--- src/rtl/mul_fx_pkg.sv ---
// Shared FSM type and format constants for the mul_fx_seq fixed-point multiplier.
package mul_fx_pkg;

  typedef enum logic [1:0] {
    IDLE = 2'd0,
    RUN  = 2'd1,
    FIN  = 2'd2
  } state_t;

  // Wide enough for any supported WIDTH; callers cast down to their own width.
  localparam int CONST_W = 128;

  function automatic logic [CONST_W-1:0] round_const(input int frac);
    logic [CONST_W-1:0] r;
    if (frac > 0) begin
      r = 128'd1 << (frac - 1);
    end else begin
      r = 128'd0;
    end
    return r;
  endfunction

  function automatic logic [CONST_W-1:0] smax_const(input int width);
    return (128'd1 << (width - 1)) - 128'd1;
  endfunction

  // Two's-complement pattern of the most negative value; numerically equal to its magnitude.
  function automatic logic [CONST_W-1:0] smin_const(input int width);
    return 128'd1 << (width - 1);
  endfunction

  function automatic logic [CONST_W-1:0] umax_const(input int width);
    return (128'd1 << width) - 128'd1;
  endfunction

endpackage

--- src/rtl/mul_fx_post.sv ---
// Combinational round / sign / saturate stage applied to the magnitude product.
// Saturation and overflow detection exist only when MUL_FX_SAT_EN is defined.
module mul_fx_post
  import mul_fx_pkg::*;
#(
  parameter int WIDTH  = 32,
  parameter int FRAC   = 16,
  parameter int SIGNED = 1
) (
  input  logic [2*WIDTH-1:0] acc,
  input  logic               neg,
  output logic [WIDTH-1:0]   res,
  output logic               ovf
);

  localparam logic [2*WIDTH-1:0] RND = (2*WIDTH)'(round_const(FRAC));

  logic [2*WIDTH-1:0] sum_s;
  logic [WIDTH-1:0]   mag_lo_s;

  assign sum_s    = acc + RND;
  assign mag_lo_s = WIDTH'(sum_s >> FRAC);

`ifdef MUL_FX_SAT_EN
  localparam logic [2*WIDTH-1:0] LIM_POS = (SIGNED != 0) ? (2*WIDTH)'(smax_const(WIDTH))
                                                         : (2*WIDTH)'(umax_const(WIDTH));
  localparam logic [2*WIDTH-1:0] LIM_NEG = (2*WIDTH)'(smin_const(WIDTH));
  localparam logic [WIDTH-1:0]   SAT_MAX = (SIGNED != 0) ? WIDTH'(smax_const(WIDTH))
                                                         : WIDTH'(umax_const(WIDTH));
  localparam logic [WIDTH-1:0]   SAT_MIN = WIDTH'(smin_const(WIDTH));

  logic [2*WIDTH-1:0] mag_s;
  logic               neg_s;

  assign mag_s = sum_s >> FRAC;
  // A zero magnitude is always reported as positive.
  assign neg_s = (SIGNED != 0) && neg && (mag_s != '0);

  // Clamp against the limit of the result's own sign, otherwise apply the sign.
  always_comb begin
    res = mag_lo_s;
    ovf = 1'b0;
    if (neg_s) begin
      if (mag_s > LIM_NEG) begin
        ovf = 1'b1;
        res = SAT_MIN;
      end else begin
        ovf = 1'b0;
        res = -mag_lo_s;
      end
    end else begin
      if (mag_s > LIM_POS) begin
        ovf = 1'b1;
        res = SAT_MAX;
      end else begin
        ovf = 1'b0;
        res = mag_lo_s;
      end
    end
  end
`else
  assign res = ((SIGNED != 0) && neg) ? -mag_lo_s : mag_lo_s;
  assign ovf = 1'b0;
`endif

endmodule

--- src/rtl/mul_fx_seq.sv ---
// Sequential radix-2 shift-add fixed-point multiplier with start/done handshake.
// Define MUL_FX_SAT_EN to clamp overflowing results and report ovf.
module mul_fx_seq
  import mul_fx_pkg::*;
#(
  parameter int WIDTH  = 32,
  parameter int FRAC   = 16,
  parameter int SIGNED = 1
) (
  input  logic             clk,
  input  logic             rst,
  input  logic             start,
  input  logic [WIDTH-1:0] a,
  input  logic [WIDTH-1:0] b,
  output logic             busy,
  output logic             done,
  output logic [WIDTH-1:0] ab,
  output logic             ovf
);

  localparam int               CNT_W    = $clog2(WIDTH);
  localparam logic [CNT_W-1:0] CNT_LAST = CNT_W'(WIDTH - 1);

  state_t             state_r, state_nx_s;
  logic [2*WIDTH-1:0] mc_r, acc_r;
  logic [WIDTH-1:0]   mb_r, ab_r;
  logic [CNT_W-1:0]   cnt_r;
  logic               sign_r, ovf_r, done_r, busy_r;

  logic               a_neg_s, b_neg_s, post_ovf_s;
  logic [WIDTH-1:0]   a_mag_s, b_mag_s, post_ab_s;

  // Negating the most negative value yields 2^(WIDTH-1), which is exact as unsigned.
  assign a_neg_s = (SIGNED != 0) && a[WIDTH-1];
  assign b_neg_s = (SIGNED != 0) && b[WIDTH-1];
  assign a_mag_s = a_neg_s ? -a : a;
  assign b_mag_s = b_neg_s ? -b : b;

  // State register.
  always_ff @(posedge clk or negedge rst) begin
    if (!rst) begin
      state_r <= IDLE;
    end else begin
      state_r <= state_nx_s;
    end
  end

  // Next-state logic.
  always_comb begin
    state_nx_s = state_r;
    case (state_r)
      IDLE: begin
        if (start) state_nx_s = RUN;
        else       state_nx_s = IDLE;
      end
      RUN: begin
        if (cnt_r == CNT_LAST) state_nx_s = FIN;
        else                   state_nx_s = RUN;
      end
      FIN:     state_nx_s = IDLE;
      default: state_nx_s = IDLE;
    endcase
  end

  // Operand capture, shift-add iteration and result/flag registers.
  always_ff @(posedge clk or negedge rst) begin
    if (!rst) begin
      mc_r   <= '0;
      mb_r   <= '0;
      acc_r  <= '0;
      cnt_r  <= '0;
      sign_r <= 1'b0;
      ab_r   <= '0;
      ovf_r  <= 1'b0;
      done_r <= 1'b0;
      busy_r <= 1'b0;
    end else begin
      busy_r <= (state_nx_s != IDLE);
      done_r <= (state_r == FIN);
      case (state_r)
        IDLE: begin
          if (start) begin
            mc_r   <= {{WIDTH{1'b0}}, a_mag_s};
            mb_r   <= b_mag_s;
            acc_r  <= '0;
            cnt_r  <= '0;
            sign_r <= a_neg_s ^ b_neg_s;
          end
        end
        RUN: begin
          if (mb_r[0]) acc_r <= acc_r + mc_r;
          mc_r  <= {mc_r[2*WIDTH-2:0], 1'b0};
          mb_r  <= {1'b0, mb_r[WIDTH-1:1]};
          cnt_r <= cnt_r + CNT_W'(1);
        end
        FIN: begin
          ab_r  <= post_ab_s;
          ovf_r <= post_ovf_s;
        end
        default: ;
      endcase
    end
  end

  mul_fx_post #(
    .WIDTH  (WIDTH),
    .FRAC   (FRAC),
    .SIGNED (SIGNED)
  ) u_post (
    .acc (acc_r),
    .neg (sign_r),
    .res (post_ab_s),
    .ovf (post_ovf_s)
  );

  assign busy = busy_r;
  assign done = done_r;
  assign ab   = ab_r;
  assign ovf  = ovf_r;

endmodule

--- config.mk ---
export PLATFORM = ihp-sg13g2
export DESIGN_NAME = mul_fx_seq
export DESIGN_NICKNAME = d
export VERILOG_FILES = /design/src/rtl/mul_fx_pkg.sv /design/src/rtl/mul_fx_post.sv /design/src/rtl/mul_fx_seq.sv
export SDC_FILE = /design/constraint.sdc
export NUM_CORES = 1
export LEC_CHECK = 0
export BUFFER_PORTS_ARGS = -buffer_cell sg13g2_buf_2
export CORE_UTILIZATION = 56
export DETAILED_ROUTE_END_ITERATION = 10
export PLACE_DENSITY = 0.77
export REMOVE_ABC_BUFFERS = 1
export SYNTH_ARGS = -nofsm -noshare
export SYNTH_HDL_FRONTEND = slang
export SYNTH_SLANG_ARGS = --single-unit
--- constraint.sdc ---
create_clock -name clk -period 2.2 [get_ports clk]
set_input_delay 0.11 -clock clk [delete_from_list [all_inputs] [get_ports clk]]
set_output_delay 0.11 -clock clk [all_outputs]
set_load 0.05 [all_outputs]
# Yosys cells after proc, flatten, opt, wreduce, memory -nomap -nowiden

Cells that the tools add are included.
Widths: inputs -> output; s select.

Output and inout bits: 35
Input bits: 67
Word-level logic and storage cells: 42
Register bits: 202

Bitwise gates (word level): 1
Multiplexer cells: 15
Reductions and logical operators: 6
Equal/unequal tests: 5
Add/sub/neg operators: 6

Operators by type and width:

| kind                   | number |
|---|---|
| $pmux 64 s2            | 2 |
| $mux 64                | 3 |
| $mux 32                | 4 |
| $neg 32->32            | 3 |
| $add 64x64->64         | 1 |
| $pmux 32 s2            | 1 |
| $add 48x16->48 const B | 1 |
| $pmux 5 s2             | 1 |
| $add 5x1->5 const B    | 1 |
| $eq 5x5->1 const B     | 1 |
| $mux 5                 | 1 |
| $ne 2x2->1 const B     | 2 |
| $pmux 2 s2             | 1 |
| $reduce_and 2->1       | 2 |
| $reduce_bool 2->1      | 2 |
| $reduce_and 3->1       | 1 |
| $eq 2x1->1 const B     | 1 |
| $eq 2x2->1 const B     | 1 |
| $logic_not 2->1        | 1 |
| $mux 2                 | 1 |
| $mux 1                 | 1 |
| $xor 1x1->1            | 1 |

# Depth between registers and ports, before layout

Depth in word-level cells: 4
Depth in mapped cells: 18
Gate-level depth less buffers: 11

# By module

A second synthesis with hierarchy kept.

Cell total of the unflattened synthesis: 1976
Area, all modules: 27276.4 µm²

Modules (own cells, without submodules):

| module      | sequential area each (µm²) | instances | area an instance (µm²) | cells each |
|---|---|---|---|---|
| mul_fx_seq  | 9944.7                     | 1         | 24954.3                | 1760 |
| mul_fx_post | 0.0                        | 1         | 2322.2                 | 216 |

# Least setup slack after synthesis

OpenSTA, ideal clock, no wires.

Path kind: register -> register
From: reg acc_r[15]
To: reg ab_r[31], in the netlist ab[31]
Setup time: 0.128 ns
Clock period less this slack: 2.176 ns
Cell stages (with the launch flop): 18
Data required time: 2.072 ns
Arrival: 2.048 ns
Setup slack: 0.024 ns
Path buffers: 6
Cells stage by stage: dfrbpq_1 -> buf_16 -> and4_1 -> buf_2 -> nand4_1 -> buf_4 -> nor3_2 -> and3_2 -> buf_8 -> and4_1 -> buf_8 -> and4_1 -> buf_8 -> and4_1 -> or2_1 -> o21ai_1 -> xnor2_1 -> o21ai_1

Longest elaborated chain between the ends: 3

RTL lines:

| element                  | RTL line          | text |
|---|---|---|
| start: declaration       | mul_fx_seq.sv:25  | `logic [2*WIDTH-1:0] mc_r, acc_r;` |
| start signal: assignment | mul_fx_seq.sv:91  | `if (mb_r[0]) acc_r <= acc_r + mc_r;` |
| $add 48x16->48 (*)       | mul_fx_post.sv:21 | `assign sum_s = acc + RND;` |
| $neg 32->32              | mul_fx_post.sv:62 | `assign res = ((SIGNED != 0) && neg) ? -mag_lo_s : mag_lo_s;` |
| $mux 32 (*)              | mul_fx_post.sv:62 |  |
| end signal: assignment   | mul_fx_seq.sv:97  | `ab_r <= post_ab_s;` |
| end: declaration         | mul_fx_seq.sv:26  | `logic [WIDTH-1:0] mb_r, ab_r;` |

Every way passes the cells marked *; elsewhere a longest branch is shown, timed or not.
A chain may end at the register's enable or synchronous reset.

# Worst setup path after layout

From: reg mc_r[7]
To: reg acc_r[35]

Longest elaborated chain between the ends: 3

RTL lines:

| element                  | RTL line         | text |
|---|---|---|
| start: declaration       | mul_fx_seq.sv:25 |  |
| start signal: assignment | mul_fx_seq.sv:83 | `mc_r <= {{WIDTH{1'b0}}, a_mag_s};` |
| start signal: assignment | mul_fx_seq.sv:92 | `mc_r <= {mc_r[2*WIDTH-2:0], 1'b0};` |
| $add 64x64->64           | mul_fx_seq.sv:91 |  |
| $mux 64                  | mul_fx_seq.sv:91 |  |
| $pmux 64 s2              | mul_fx_seq.sv:80 | `case (state_r)` |

Every way passes these cells. The select of a mux whose other input is x is not followed.

==> impl_summary.md <==
Synth
The synthesis warning total is 1. The number of synthesized register bits is 170. In this run the mean area of a mapped cell was 13.6 µm². Of the synthesized area, sequential elements account for 0.353. After technology mapping, the gate count stands at 1730. The most frequently used flop master after synthesis is sg13g2_dfrbpq_1.

The synthesized cell area is 23600 µm². The number of distinct library cells after synthesis is 38.

Floorplanning
The count of pins on the block boundary is 102. The core region area is 41000 µm². The height of the chip is 240 µm. The area of the die is 57700 µm². In this run the core area contains 53 standard-cell rows. The tap cell count is 0. The width of the die is 240 µm. The initial utilization of the core area, before any placement, comes to 0.576.

GRT
The via count of the first global-routing pass is 12100. Entering global routing, the biggest net connects 17 pins. For this run, the total global-route usage over all layers was measured as 0.110. The wire length of the first global-routing pass is 77300 µm.

The residual overflow from global routing is 0. The initial antenna violation count came to 0.

Route
After detailed routing, the average wire length per cell comes to 25.1 µm. The count of nets left with antenna violations once routing finished came out at 0. The detailed-route via count is 12700.

The first detailed-routing pass ran for 5 iterations. The final layout contains routed wiring with a total length of 48800 µm. The via-per-instance ratio is 6.57. In the routed design, unresolved DRC markers number 0. After the first detailed-routing iteration, the DRC count stood at 932.

Clock tree
The worst-case clock buffer depth is 3. TritonCTS built the clock tree. The number of CTS-inserted buffers is 49. Clock latency on the worst-skew pair, taken at its later pin, is 0.37 ns.

The H-tree was split into 5 levels. The clock-pin slew on the worst setup and hold paths is 0.03 ns. The master cell of the clock root buffer is sg13g2_buf_8. The clock sink count is 170.

Job
Across the run, the number of max-cap violations was 0.

Timing
The final-report hold violation count was 0. The fmax is 0.474 GHz. The number of max-fanout violations in the final report is 1.

After layout, the minimum clock period comes to 2.11 ns. At the pin with the least slew margin, the transition time is 0.380 ns. Hold is met by 0.0201 ns. Setup repair after global routing could not meet its margin everywhere.

The max-slew headroom at the worst pin is 0.848. For the final database, setup skew stands at 0.00652 ns. The final setup violation count is 0. Of the available clock period, the critical path in the final layout requires 0.958. The number of max-slew violations in the final report is 0.

Pwr
The worst voltage drop across the vdd grid is 19.0 mV. The total power density per cell area is 637 nW/µm². The static power due to leakage is 1070 nW. The overall power consumption is 16.9 mW.

Status
The final reports fail on fanout limit. The run finished, with violations left.

Finish
At the end of the flow, the number of nets in the layout was 2000. Compared with the post-synthesis result, the final layout area differs by 12.6%. Leaving out fill and tap cells, the most frequent cell in the layout is sg13g2_o21ai_1. The fraction of final layout cells sized beyond drive strength 1 is 0.106. The top cell types in the final layout, fill and taps aside, are sg13g2_o21ai_1 (236), sg13g2_buf_1 (219), sg13g2_dfrbpq_1 (166). Fill cells in the final layout number 2079.

0 antenna diodes ended up in the layout.

Setup path
Of all nets on the critical path, the largest fanout is 8. STA classifies the critical path startpoint as a register. The classification of the worst setup path is reg -> reg. The kind of capture point of the worst setup path is a register. Across all register-to-register paths, the minimum setup slack is 0.09 ns. Walking the worst path, the cells encountered are xnor2_1, nor4_1, nand3_1, or4_1, nand3_1, buf_4, nand4_1, a21oi_1, a21oi_1, xor2_1, nand3b_1, o21ai_1. In this design, the stage delay of the slowest critical-path cell is 0.26 ns. The slowest stage of the critical path belongs to the cell sg13g2_dfrbpq_1. Data arrives at the worst endpoint at 2.35 ns. The required time of the worst setup path is 2.44 ns.

Hold path
The path category of the worst min-delay check is in -> reg.

Placed design
During placement, the flow inserted port buffers numbering 100. The half-perimeter wire length after detailed placement is 36600 µm. At the end of routability-driven placement, the weighted congestion stood at 0.530.
[where the power goes]
part           internal (mW)  switching (mW)  total, mW
Clock                   2.17            1.05       3.22
Sequential              6.01           0.885       6.90
Combinational           2.71            4.10       6.81
[layout make-up]
type	instances	area, µm²	share of cell area
clock buffer	49	1500	0.0566
clock inverter	10	54.4	0.00205
inverter	105	572	0.0215
multi-input combinational	1222	12600	0.475
sequential	170	8340	0.314
tie	1	7.26	0.000273
timing repair buffer	384	3460	0.130
[synth_stat cells, types with 23 or more instances]
cell type        count  area, µm²
sg13g2_a22oi_1     106       1150
sg13g2_or2_1        34        308
sg13g2_a21oi_1      76        689
sg13g2_dfrbpq_1    170       8330
sg13g2_o21ai_1     236       2140
sg13g2_buf_2        44        399
sg13g2_xor2_1       68        987
sg13g2_a221oi_1     34        494
sg13g2_nor3_1       34        308
sg13g2_xnor2_1      92       1340
sg13g2_nand4_1      34        370
sg13g2_inv_1       105        572
sg13g2_nand3_1      41        372
sg13g2_a21o_1       33        419
sg13g2_nand2_1     150       1090
sg13g2_buf_1       159       1150
sg13g2_nor2_1      104        755
sg13g2_and2_1       23        209
[layer usage]
layer / global-route usage / wire length (µm)
Metal2: 0.291 / 25500
Metal3: 0.162 / 20200
Metal4: 0.00295 / 3030
Metal5: 0 / 35
[per-stage QoR]
stage | utilization | cells | TNS, ns | setup slack (ns) | cell area [µm²]
3_3_place_gp | 0.585 | 1807 | 0 | 0.155 | 24000
3_5_place_dp | 0.585 | 1808 | -0.00888 | -0.00888 | 24000
5_1_grt | 0.648 | 1941 | -0.341 | -0.0966 | 26600
6_report | 0.648 | 1941 | 0 | 0.0924 | 26600
2_1_floorplan | - | 1498 | -81.28 | -1.81 | 21500
4_1_cts | 0.640 | 1909 | 0 | 0.0213 | 26200
[worst paths after layout]
check / startpoint / cells past startpoint / end
max: mc_r[7] / 12 / acc_r[35]
min: b[21] / 3 / mb_r[21]
max reg2reg: mc_r[7] / 12 / acc_r[35]
min reg2reg: ab[7] / 2 / ab[7]
max in group asynchronous: rst / 4 / ab[15]
min in group asynchronous: rst / 1 / mb_r[20]
[logic make-up after synthesis]
group,synth area share
DFF,0.353
AOI/OAI and AO/OA,0.209
other,0.000308
xor gates and xnor gates,0.0985
muxes,0.00154
and+or+nand+nor,0.225
buffers and inverters,0.113
[repair_timing]
item | 4_1_cts | 5_1_grt
endpoints found under the setup margin | 2 | 32
endpoints found under the hold margin | 43 | 0
pin swaps | 0 | 25
hold buffers | 42 | 0
resized for setup | 2 | 20
setup buffers | 0 | 32
[worst max-delay path, delay by kind of cell, from the launching register on]
kind                   cells  cell delay (ns)
buffers and inverters      1             0.12
flip-flops                 1             0.26
XOR/XNOR                   2             0.27
AND/OR/NAND/NOR            6             1.01
AO/OA/AOI/OAI              3             0.32
[state kept, by name (all words and copies together) (netlist names)]
| signal | count |
|---|---|
| mb_r | 32 |
| done | 1 |
| busy | 1 |
| sign_r | 1 |
| ab | 32 |
| state_r | 2 |
| cnt_r | 5 |
| mc_r | 48 |
| acc_r | 48 |
No activity file was read; power rests on OpenSTA's default activity.
